--- config.mk ---
export PLATFORM = asap7
export DESIGN_NAME = mips_execute_stage
export DESIGN_NICKNAME = d
export VERILOG_FILES = /design/src/rtl/mips_execute_stage.sv
export SDC_FILE = /design/constraint.sdc
export NUM_CORES = 1
export LEC_CHECK = 0
export ABC_AREA = 1
export BUFFER_PORTS_ARGS = -buffer_cell BUFx4_ASAP7_75t_R
export CAP_MARGIN = 25
export CORE_ASPECT_RATIO = 0.5
export CORE_UTILIZATION = 60
export CORNER = TC
export DETAILED_ROUTE_END_ITERATION = 8
export GPL_TIMING_DRIVEN = 1
export HOLD_SLACK_MARGIN = 3.0
export PLACE_DENSITY = 0.82
export SLEW_MARGIN = 20
export SYNTH_ARGS = -nofsm -noshare
export SYNTH_HDL_FRONTEND = slang
export SYNTH_SLANG_ARGS = --single-unit
--- constraint.sdc ---
# times in ps, capacitances in fF
create_clock -name i_clk -period 785 [get_ports i_clk]
set_input_delay 39.25 -clock i_clk [delete_from_list [all_inputs] [get_ports i_clk]]
set_output_delay 39.25 -clock i_clk [all_outputs]
set_load 2 [all_outputs]
--- src/rtl/mips_execute_stage.sv ---
// rtl/mips_execute_stage.sv - EX stage of the 5-stage MIPS pipeline: ALU, target, dest reg, EX/MEM latch.
// Optional EXECUTE_OVERFLOW_EN adds o_overflow and suppresses RegWrite on signed ADD/SUB overflow.
module mips_execute_stage #(
    parameter int LEN                  = 32,
    parameter int NB_ALU_CONTROL       = 4,
    parameter int NB_ADDRESS_REGISTROS = 5,
    parameter int NB_CTRL_WB           = 2,
    parameter int NB_CTRL_MEM          = 3,
    parameter int NB_CTRL_EX           = 7
) (
    input  logic                            i_clk,
    input  logic                            i_rst,
    input  logic [LEN-1:0]                  i_adder_id,
    input  logic [LEN-1:0]                  i_dato1,
    input  logic [LEN-1:0]                  i_dato2,
    input  logic [LEN-1:0]                  i_sign_extend,
    input  logic [NB_CTRL_WB-1:0]           i_ctrl_wb,
    input  logic [NB_CTRL_MEM-1:0]          i_ctrl_mem,
    input  logic [NB_CTRL_EX-1:0]           i_ctrl_ex,
    input  logic [NB_ADDRESS_REGISTROS-1:0] i_rd,
    input  logic [NB_ADDRESS_REGISTROS-1:0] i_rt,
    output logic                            o_alu_zero,
    output logic [NB_ADDRESS_REGISTROS-1:0] o_write_reg,
    output logic [NB_CTRL_WB-1:0]           o_ctrl_wb,
    output logic [NB_CTRL_MEM-1:0]          o_ctrl_mem,
    output logic [LEN-1:0]                  o_add_execute,
    output logic [LEN-1:0]                  o_alu_result,
    output logic [LEN-1:0]                  o_dato2
`ifdef EXECUTE_OVERFLOW_EN
    ,
    output logic                            o_overflow
`endif
);

    localparam logic [NB_ALU_CONTROL-1:0] ALU_AND  = 4'b0000;
    localparam logic [NB_ALU_CONTROL-1:0] ALU_OR   = 4'b0001;
    localparam logic [NB_ALU_CONTROL-1:0] ALU_ADD  = 4'b0010;
    localparam logic [NB_ALU_CONTROL-1:0] ALU_XOR  = 4'b0011;
    localparam logic [NB_ALU_CONTROL-1:0] ALU_NOR  = 4'b0100;
    localparam logic [NB_ALU_CONTROL-1:0] ALU_SLT  = 4'b0101;
    localparam logic [NB_ALU_CONTROL-1:0] ALU_SUB  = 4'b0110;
    localparam logic [NB_ALU_CONTROL-1:0] ALU_SLL  = 4'b0111;
    localparam logic [NB_ALU_CONTROL-1:0] ALU_SRL  = 4'b1000;
    localparam logic [NB_ALU_CONTROL-1:0] ALU_SRA  = 4'b1001;
    localparam logic [NB_ALU_CONTROL-1:0] ALU_SLLV = 4'b1010;
    localparam logic [NB_ALU_CONTROL-1:0] ALU_SRLV = 4'b1011;
    localparam logic [NB_ALU_CONTROL-1:0] ALU_SRAV = 4'b1100;
    localparam logic [NB_ALU_CONTROL-1:0] ALU_LUI  = 4'b1101;
    localparam logic [NB_ALU_CONTROL-1:0] ALU_SLTU = 4'b1110;

    logic                      w_reg_dst;
    logic                      w_alu_src;
    logic                      w_jump;
    logic [NB_ALU_CONTROL-1:0] w_alu_code;
    logic [LEN-1:0]            w_op_a;
    logic [LEN-1:0]            w_op_b;
    logic [4:0]                w_shamt;
    logic [4:0]                w_shvar;
    logic [LEN-1:0]            w_sum;
    logic [LEN-1:0]            w_diff;
    logic [LEN-1:0]            w_alu_result;
    logic [LEN-1:0]            w_target;
    logic [NB_ADDRESS_REGISTROS-1:0] w_write_reg;
    logic [NB_CTRL_WB-1:0]     w_ctrl_wb;

    assign w_reg_dst  = i_ctrl_ex[6];
    assign w_alu_src  = i_ctrl_ex[5];
    assign w_jump     = i_ctrl_ex[4];
    assign w_alu_code = i_ctrl_ex[NB_ALU_CONTROL-1:0];

    assign w_op_a  = i_dato1;
    assign w_op_b  = w_alu_src ? i_sign_extend : i_dato2;
    assign w_shamt = i_sign_extend[10:6];
    assign w_shvar = w_op_a[4:0];
    assign w_sum   = w_op_a + w_op_b;
    assign w_diff  = w_op_a - w_op_b;

    always_comb begin
        w_alu_result = w_op_b;
        case (w_alu_code)
            ALU_AND:  w_alu_result = w_op_a & w_op_b;
            ALU_OR:   w_alu_result = w_op_a | w_op_b;
            ALU_ADD:  w_alu_result = w_sum;
            ALU_XOR:  w_alu_result = w_op_a ^ w_op_b;
            ALU_NOR:  w_alu_result = ~(w_op_a | w_op_b);
            ALU_SLT:  w_alu_result = {{(LEN-1){1'b0}}, ($signed(w_op_a) < $signed(w_op_b))};
            ALU_SUB:  w_alu_result = w_diff;
            ALU_SLL:  w_alu_result = w_op_b << w_shamt;
            ALU_SRL:  w_alu_result = w_op_b >> w_shamt;
            ALU_SRA:  w_alu_result = $signed(w_op_b) >>> w_shamt;
            ALU_SLLV: w_alu_result = w_op_b << w_shvar;
            ALU_SRLV: w_alu_result = w_op_b >> w_shvar;
            ALU_SRAV: w_alu_result = $signed(w_op_b) >>> w_shvar;
            ALU_LUI:  w_alu_result = w_op_b << 16;
            ALU_SLTU: w_alu_result = {{(LEN-1){1'b0}}, (w_op_a < w_op_b)};
            default:  w_alu_result = w_op_b;
        endcase
    end

    // Register jumps take the target from rs; otherwise a word-scaled PC-relative branch.
    assign w_target    = w_jump ? i_dato1 : (i_adder_id + (i_sign_extend << 2));
    assign w_write_reg = w_reg_dst ? i_rd : i_rt;

`ifdef EXECUTE_OVERFLOW_EN
    logic w_overflow;

    always_comb begin
        w_overflow = 1'b0;
        if (w_alu_code == ALU_ADD)
            w_overflow = (w_op_a[LEN-1] == w_op_b[LEN-1]) && (w_sum[LEN-1] != w_op_a[LEN-1]);
        else if (w_alu_code == ALU_SUB)
            w_overflow = (w_op_a[LEN-1] != w_op_b[LEN-1]) && (w_diff[LEN-1] != w_op_a[LEN-1]);
    end

    // An overflowing ADD/SUB must not update the register file.
    always_comb begin
        w_ctrl_wb    = i_ctrl_wb;
        w_ctrl_wb[1] = i_ctrl_wb[1] & ~w_overflow;
    end

    always_ff @(posedge i_clk or negedge i_rst) begin
        if (!i_rst) o_overflow <= 1'b0;
        else        o_overflow <= w_overflow;
    end
`else
    assign w_ctrl_wb = i_ctrl_wb;
`endif

    always_ff @(posedge i_clk or negedge i_rst) begin
        if (!i_rst) begin
            o_alu_zero    <= 1'b0;
            o_write_reg   <= '0;
            o_ctrl_wb     <= '0;
            o_ctrl_mem    <= '0;
            o_add_execute <= '0;
            o_alu_result  <= '0;
            o_dato2       <= '0;
        end else begin
            o_alu_zero    <= (w_alu_result == '0);
            o_write_reg   <= w_write_reg;
            o_ctrl_wb     <= w_ctrl_wb;
            o_ctrl_mem    <= i_ctrl_mem;
            o_add_execute <= w_target;
            o_alu_result  <= w_alu_result;
            o_dato2       <= i_dato2;
        end
    end

endmodule

==> results of run 1 <==
==> cell usage in the layout, fill, tap and decap left out, types with 33 or more instances in the layout <==
cell type | Yosys | layout
OA21x2 | 75 | 75
NOR2x1 | 349 | 349
BUFx4 | 4 | 258
XOR2x2 | 69 | 69
DFFASRHQNx1 | 107 | 107
NAND2x2 | 33 | 33
BUFx2 | 90 | 86
OAI21x1 | 492 | 492
INVx1 | 443 | 441
TIEHIx1 | 1 | 107
AO21x1 | 173 | 173
NAND2x1 | 417 | 417
AOI21x1 | 492 | 492
AND2x2 | 138 | 138
NOR3x1 | 37 | 37
BUFx3 | 32 | 52
NAND3x1 | 80 | 80
==> cell type report <==
| type | count | area [um^2] | share of cell area |
|---|---|---|---|
| timing repair buffer | 400 | 37.81 | 0.09761 |
| inverter | 451 | 19.89 | 0.05135 |
| multi-input combinational | 2556 | 277.2 | 0.7157 |
| tie | 107 | 4.680 | 0.01208 |
| sequential | 107 | 40.56 | 0.1047 |
| tap | 158 | 4.607 | 0.01190 |
| clock inverter | 5 | 0.7436 | 0.001920 |
| clock buffer | 11 | 1.823 | 0.004706 |
==> cells by family after synthesis <==
family                   Yosys count
AO/OA/AOI/OAI                   1292
AND/OR/NAND/NOR                 1155
buffers and inverters            597
flip-flops                       107
XOR/XNOR                          76
adder cells (fa/ha/maj)           33
other                              1
==> power groups by stage <==
stage                     Clock [mW]  Combinational [mW]  Sequential, mW
final                          0.114               0.670           0.156
after global routing           0.120               0.686           0.157
after CTS                      0.116               0.656           0.156
after detailed placement           0               0.648           0.160
after global placement             0               0.642           0.160
after floorplan                    0               0.509           0.159
==> worst max-delay path by stage <==
stage	from	endpoint	slack, ps
floorplan	i_ctrl_ex[5]	o_alu_zero$_DFF_PN0_	178
global placement	i_ctrl_ex[5]	o_alu_zero$_DFF_PN0_	23
detailed placement	i_ctrl_ex[5]	o_alu_zero$_DFF_PN0_	5
CTS	i_ctrl_ex[5]	o_alu_zero$_DFF_PN0_	74
global route	i_ctrl_ex[5]	o_alu_zero$_DFF_PN0_	45
finish	i_ctrl_ex[5]	o_alu_zero$_DFF_PN0_	56
==> Yosys cell counts (all sizes together) (10+ instances only) <==
cell / n / area share
OA211: 10 / 0.0033
OAI21: 492 / 0.16
BUF: 146 / 0.037
INV: 451 / 0.057
AND3: 29 / 0.0076
DFFASRHQN: 107 / 0.12
OR3: 25 / 0.0062
NAND3: 87 / 0.042
AND2: 138 / 0.034
AOI211: 10 / 0.0050
NOR2: 360 / 0.092
OR2: 22 / 0.0055
AOI22: 10 / 0.0042
XOR2: 70 / 0.032
AOI21: 492 / 0.16
NAND2: 450 / 0.12
OA21: 75 / 0.022
NOR3: 37 / 0.017
AO21: 173 / 0.043
MAJ: 29 / 0.011
==> layer usage <==
metal	track usage	vias to the layer above
M4	0.1490	712
M5	0.05433	95
M2	0.4181	16830
M3	0.3779	3577
M7	0.005988	-
M1	-	11400
M6	0.01812	14
==> metrics by stage <==
stage | setup WS (ps) | instances
2_1_floorplan | 178.2 | 3367
3_3_place_gp | 22.77 | 3691
3_5_place_dp | 5.254 | 3693
4_1_cts | 74.10 | 3794
5_1_grt | 45.01 | 3795
6_report | 55.59 | 3795
==> out/metrics.yaml, run 1 <==
synth_comb_area_leader: "compound AO/OA/AOI/OAI gates"
rsz0062_at_grt: "no"
hold_path_class: "input port to asynchronous set/reset pin"
hold_slack_ps: 9.313
endpoint_kind: "register"
cp_common_cell: "NOR2x1"
grt_pass1_vias: 28600
slowest_delay_ps: 88
dr.pass1.iters: 4
p_int_mw: 0.4401
die_w_um: 36.19
clkTransAtPathRegs_ps: 22
critical-path-top-delay-family: "simple AND/OR/NAND/NOR gates"
hold_buffers: 85
m4_length_mm: 2.900
drtIter0Drc: 741
final_core_util: 0.6672
crit_cells: 26
drtAntennaViolNets: 0
finalSetupViolCount: 0
clockPowerShare: 0.121
fin_crit_sh: 0.9292
nNetsFinal: 3788
grt_pass1_wl_mm: 17.02
ys.warnings.count: 1
highest_layer: "M7"
n_antenna_cell: 0
top_regs: "o_add_execute (32), o_alu_result (32), o_dato2 (32)"
wl_mm: 12.02
synthFlopType: "DFFASRHQNx1"
synth_xor_xnor_area_share: 0.03480
synthAdderAreaFrac: 0.01318
synthSimpleGateAreaFrac: 0.3245
wl_m2_mm: 3.135
netlist_instances: 3261
yosys_register_bits: 107
combPwrFrac: 0.713
port-buffer-count: 258
start_kind: "input port"
htree_levels: 3
vdd_ir_drop_max_v: 0.002089
place_congestion: 0.7770
switching_share: 0.5319
p_total_mw: 0.9406
seq_area_frac_synth: 0.1157
final-hold-violation-count: 0
cts_sinks: 107
worstSetupPathType: "input port to register"
cp_max_fo: 24
coreArea_um2: 580.5
fillers: 3157
cts-resized-gates: 0
cts_inserted_buffers: 9
power_frac_seq: 0.166
cp.required_ps: 830
switchingPower_mw: 0.5003
wl_per_cell_um: 3.167
cp.buffers_inverters: 3
timing.fmax_mhz: 1371
ys_async_sr_fraction: 1.000
layout-drive-gt1-share: 0.2288
netlist_area_um2: 350.7
fin_crit_ps: 729.4
dpl.hpwl_mm: 9.941
grt_usage: 0.2057
power.density_nw_per_um2: 2429
synth_compound_area_frac: 0.4180
final_area_um2: 387.3
fin_setup_tns_ps: 0
die-area_um2: 691.0
synthDistinctLibCells: 46
wl_m3_mm: 5.162
vias: 32620
status: "finished, final reports clean"
via_per_inst: 8.597
row_count: 63
arrival_ps: 774
clockBufferDepth: 2
cts_tree: "done"
drcViolationCount: 0
num_io_pins: 259
overflow: 0
syn_to_final_growth_pct: 10.44
maxCapViolCount: 0
worst_slew_pin_slew_ps: 257.5
syn_area_per_cell_um2: 0.1075
maxSlewViolCount: 0
die-height_um: 19.10
start_util: 0.6041
cts_setup_buffers: 0
grt_max_degree: 58
leakage_nw: 283.7
slew_headroom: 0.1952
cts-root-buf: "BUFx8"
place_area_um2: 378.4
crit_slowest_cell: "INVx1"
Power figures use the tool's default switching activity.
==> inputs of run 2 (changes only) <==
==> constraint.sdc (replaced) <==
# times in ps, capacitances in fF
create_clock -name i_clk -period 785 [get_ports i_clk]
set_input_delay 78.5 -clock i_clk [delete_from_list [all_inputs] [get_ports i_clk]]
set_output_delay 78.5 -clock i_clk [all_outputs]
set_load 2 [all_outputs]
==> out/metrics.yaml, run 2 (synthesized netlist as in run 1, its figures left out) <==
clockBufferDepth: 2  # unchanged
combPwrFrac: 0.705  # -0.008
dr.pass1.iters: 5  # +1
slowest_delay_ps: 42  # -46 ps
grt_pass1_vias: 27900  # -2.4%
wl_mm: 11.79  # -1.9%
layout-drive-gt1-share: 0.2134  # -0.01536
maxCapViolCount: 0  # unchanged
slew_headroom: 0.2077  # +0.01255
grt_pass1_wl_mm: 16.72  # -1.8%
endpoint: "o_alu_zero$_DFF_PN0_"
cts_inserted_buffers: 9  # unchanged
die-area_um2: 691.0  # unchanged
vias: 31810  # -2.5%
vdd_ir_drop_max_v: 0.002066  # -1.1%
place_congestion: 0.7513  # -3.3%
cts-root-buf: "BUFx8"
num_io_pins: 259  # unchanged
layout_setup_ws_ps: 79.51  # +23.92 ps
m4_length_mm: 2.879  # -0.72%
htree_levels: 3  # unchanged
cts-resized-gates: 0  # unchanged
fin_crit_sh: 0.8987  # -0.03047
clkTransAtPathRegs_ps: 25  # +3 ps
final_area_um2: 382.8  # -1.2%
crit_start: "i_ctrl_ex[5]"
cp.required_ps: 831  # about the same
fin_crit_ps: 705.5  # -23.92 ps
final-hold-violation-count: 0  # unchanged
cts_tree: "done"
switchingPower_mw: 0.4963  # -0.80%
worst_slew_pin_slew_ps: 253.5  # -4.016 ps
start_kind: "input port"
top_regs: "o_add_execute (32), o_alu_result (32), o_dato2 (32)"
die-height_um: 19.10  # unchanged
cp_max_fo: 22  # -8.3%
dpl.hpwl_mm: 9.938  # about the same
crit_slowest_cell: "OA211x2"
pre_cts_slack_ps: 28.57  # +23.31 ps
dp_cells: 3708  # +0.41%
power.density_nw_per_um2: 2455  # +1.1%
start_util: 0.6041  # unchanged
finalNonFillerCells: 3724  # -1.9%
fillers: 3191  # +1.1%
endpoint_kind: "register"
status: "finished, final reports clean"
hold_buffers: 0  # -100%
power_frac_seq: 0.166  # about the same
p_total_mw: 0.9396  # -0.11%
clockPowerShare: 0.129  # +0.008
p_int_mw: 0.4430  # +0.67%
arrival_ps: 751  # -23 ps
final_cell_mix: "OAI21x1 (492), AOI21x1 (492), INVx1 (441), NAND2x1 (417), NOR2x1 (349)"
drcViolationCount: 0  # unchanged
cp_common_cell: "NOR2x1"
rsz0062_at_grt: "no"
hold_path_class: "input port to register"
final_core_util: 0.6594  # -0.007786
hold_slack_ps: 17.08  # +7.763 ps
worstSetupPathType: "input port to register"
cts_sinks: 107  # unchanged
wl_m2_mm: 3.154  # +0.61%
syn_to_final_growth_pct: 9.150
place_area_um2: 379.9  # +0.41%
overflow: 0  # unchanged
timing.fmax_mhz: 1417  # +3.4%
port-buffer-count: 258  # unchanged
maxSlewViolCount: 0  # unchanged
switching_share: 0.5282  # -0.003663
multi_input_area_um2: 277.2  # unchanged
drtIter0Drc: 706  # -4.7%
leakage_nw: 280.3  # -1.2%
grt_usage: 0.2025  # -0.003148
row_count: 63  # unchanged
via_per_inst: 8.542  # -0.63%
cts_setup_buffers: 0  # unchanged
finalSetupViolCount: 0  # unchanged
die_w_um: 36.19  # unchanged
coreArea_um2: 580.5  # unchanged
grt_max_degree: 55  # -5.2%
nNetsFinal: 3718  # -1.8%
n_antenna_cell: 0  # unchanged
drtAntennaViolNets: 0  # unchanged
wl_per_cell_um: 3.165  # about the same
fin_setup_tns_ps: 0  # unchanged
wl_m3_mm: 5.062  # -1.9%
regArea_um2: 40.56  # unchanged
-- run 2: worst min path at each step --
stage | startpoint | end | slack (ps) | cells past startpoint
3_3_place_gp | i_ctrl_mem[1] | o_ctrl_mem[1]$_DFF_PN0_ | 91 | 1
3_5_place_dp | i_ctrl_mem[1] | o_ctrl_mem[1]$_DFF_PN0_ | 91 | 1
4_1_cts | i_ctrl_mem[1] | o_ctrl_mem[1]$_DFF_PN0_ | 15 | 1
6_report | i_ctrl_mem[1] | o_ctrl_mem[1]$_DFF_PN0_ | 17 | 1
5_1_grt | i_ctrl_mem[1] | o_ctrl_mem[1]$_DFF_PN0_ | 12 | 1
2_1_floorplan | i_rst | o_add_execute[0]$_DFF_PN0_ | 57 | 0
-- run 2: final cells by class --
| class | instances | share of cell area |
|---|---|---|
| clock buffer | 12 | 0.005561 |
| multi-input combinational | 2556 | 0.7242 |
| timing repair buffer | 330 | 0.08662 |
| tie | 107 | 0.01223 |
| inverter | 451 | 0.05195 |
| tap | 158 | 0.01204 |
| sequential | 107 | 0.1060 |
| clock inverter | 3 | 0.001485 |
-- run 2: worst max-delay path: cells and delay by family --
| family | cells | cell delay, ps |
|---|---|---|
| AO/OA/AOI/OAI | 7 | 160 |
| buffers and inverters | 4 | 98 |
| AND/OR/NAND/NOR | 16 | 365 |
| adder cells (fa/ha/maj) | 1 | 28 |
-- run 2: power groups by stage --
stage | Sequential (mW) | Clock (mW) | Combinational (mW)
after floorplan | 0.159 | 0 | 0.509
after global routing | 0.157 | 0.127 | 0.679
final | 0.156 | 0.121 | 0.662
after global placement | 0.160 | 0 | 0.642
after CTS | 0.156 | 0.121 | 0.649
after detailed placement | 0.160 | 0 | 0.648
-- run 2: routing by layer --
layer	global-route usage	vias to the layer above	part of all wire
M1	-	11260	-
M2	0.4100	16560	0.27
M3	0.3676	3278	0.43
M4	0.1591	621	0.24
M5	0.05569	80	0.046
M6	0.008927	14	0.010
M7	0.003855	-	0.0025
==> inputs of run 3 (changes only) <==
--- a/config.mk
+++ b/config.mk
@@ -14,7 +14,8 @@
 export DETAILED_ROUTE_END_ITERATION = 8
 export GPL_TIMING_DRIVEN = 1
 export HOLD_SLACK_MARGIN = 3.0
-export PLACE_DENSITY = 0.82
+export PLACE_DENSITY = 0.8
+export RECOVER_POWER = 25
 export SLEW_MARGIN = 20
 export SYNTH_ARGS = -nofsm -noshare
 export SYNTH_HDL_FRONTEND = slang
==> out/metrics.yaml, run 3 (synthesized netlist as in run 1, its figures left out) <==
fin_crit_sh: 0.8661  # -0.03258
layout_setup_ws_ps: 105.1  # +25.58 ps
row_count: 63  # unchanged
cts_inserted_buffers: 9  # unchanged
cp.required_ps: 831  # about the same
overflow: 0  # unchanged
maxSlewViolCount: 0  # unchanged
drcViolationCount: 0  # unchanged
coreArea_um2: 580.5  # unchanged
fin_crit_ps: 679.9  # -25.58 ps
nNetsFinal: 3719  # +0.027%
cts_tree: "done"
die-height_um: 19.10  # unchanged
slew_headroom: 0.1968  # -0.01095
wl_per_cell_um: 3.149  # -0.49%
maxCapViolCount: 0  # unchanged
layout-drive-gt1-share: 0.2138  # +0.0004409
drtAntennaViolNets: 0  # unchanged
cts_setup_buffers: 0  # unchanged
arrival_ps: 726  # -25 ps
switching_share: 0.5313  # +0.003076
hold_path_class: "input port to register"
n_antenna_cell: 0  # unchanged
drtIter0Drc: 590  # -16%
fin_setup_tns_ps: 0  # unchanged
worst_slew_pin_slew_ps: 257.0  # +3.504 ps
status: "finished, final reports clean"
grt_pass1_vias: 27640  # -0.94%
wl_mm: 11.73  # -0.44%
syn_to_final_growth_pct: 9.138  # about the same
port-buffer-count: 258  # unchanged
cp_max_fo: 44  # +100%
via_per_inst: 8.538  # about the same
cp_common_cell: "NAND2x1"
crit_slowest_cell: "BUFx6f"
slowest_delay_ps: 44  # +2 ps
place_congestion: 0.7517  # about the same
cts-resized-gates: 0  # unchanged
die_w_um: 36.19  # unchanged
clkTransAtPathRegs_ps: 24  # about the same
grt_max_degree: 66  # +20%
pre_cts_slack_ps: 61.61  # +33.04 ps
p_total_mw: 0.9379  # -0.18%
top_regs: "o_add_execute (32), o_alu_result (32), o_dato2 (32)"
worstSetupPathType: "input port to register"
start_util: 0.6041  # unchanged
dr.pass1.iters: 7  # +2
p_int_mw: 0.4393  # -0.83%
clockPowerShare: 0.126  # -0.003
die-area_um2: 691.0  # unchanged
htree_levels: 3  # unchanged
grt_pass1_wl_mm: 16.61  # -0.66%
power.density_nw_per_um2: 2450  # -0.17%
final_cell_mix: "OAI21x1 (492), AOI21x1 (492), INVx1 (441), NAND2x1 (417), NOR2x1 (349)"
num_io_pins: 259  # unchanged
finalSetupViolCount: 0  # unchanged
start_kind: "input port"
leakage_nw: 280.3  # about the same
switchingPower_mw: 0.4983  # +0.40%
cts-root-buf: "BUFx8"
rsz0062_at_grt: "no"
final-hold-violation-count: 0  # unchanged
vias: 31810  # +0.0031%
grt_usage: 0.2009  # -0.001608
hold_buffers: 0  # unchanged
vdd_ir_drop_max_v: 0.001660  # -20%
timing.fmax_mhz: 1471  # +3.8%
clockBufferDepth: 2  # unchanged
combPwrFrac: 0.708  # +0.003
cts_sinks: 107  # unchanged
dpl.hpwl_mm: 9.821  # -1.2%
endpoint_kind: "register"
power_frac_seq: 0.167  # about the same
==> run 3: cell type report <==
type | instances | area (um^2)
repair buffers | 331 | 33.15
tie cells | 107 | 4.680
clock buffers | 11 | 1.925
well taps | 158 | 4.607
multi-input cells | 2556 | 277.2
inverters | 451 | 19.89
clock inverters | 5 | 0.7290
flip-flops and latches | 107 | 40.56
fillers | 3200 | 197.8
==> run 3: power groups by stage <==
stage / Sequential (mW) / Combinational (mW) / Clock (mW)
after floorplan: 0.159 / 0.509 / 0
after global placement: 0.160 / 0.643 / 0
after detailed placement: 0.160 / 0.649 / 0
after CTS: 0.156 / 0.650 / 0.119
after global routing: 0.157 / 0.680 / 0.124
final: 0.156 / 0.664 / 0.118
==> run 3: final timing paths <==
check,from,to,depth (start not counted)
min in group asynchronous,i_rst,o_ctrl_wb[1]$_DFF_PN0_,1
max in group asynchronous,i_rst,o_dato2[12]$_DFF_PN0_,2
max,i_ctrl_ex[5],o_alu_zero$_DFF_PN0_,25
min,i_ctrl_mem[1],o_ctrl_mem[1]$_DFF_PN0_,1
==> run 3: stage by stage <==
step | utilization | instances | hold slack [ps] | area (um^2)
2_1_floorplan | - | 3367 | 57.34 | 355.3
3_3_place_gp | 0.6540 | 3707 | 91.01 | 379.7
3_5_place_dp | 0.6540 | 3707 | 91.08 | 379.7
4_1_cts | 0.6586 | 3723 | 11.09 | 382.3
5_1_grt | 0.6593 | 3726 | 12.47 | 382.7
6_report | 0.6593 | 3726 | 17.36 | 382.7
==> run 3: per-layer routing <==
layer / vias to the layer above / wire length (um) / track usage / part of all wire
M2: 16500 / 3254 / 0.4183 / 0.28
M6: 2 / 61 / 0.001607 / 0.0052
M5: 48 / 502 / 0.04928 / 0.043
M3: 3404 / 5042 / 0.3664 / 0.43
M7: - / 0 / 0 / 0
M1: 11260 / - / - / -
M4: 599 / 2873 / 0.1558 / 0.24
==> run 3: worst max-delay path, delay by kind of cell <==
kind                       cells  cell delay, ps
adders and majority gates      1              25
AOI/OAI and AO/OA              6             135
buffers and inverters          4             108
and+or+nand+nor               14             343
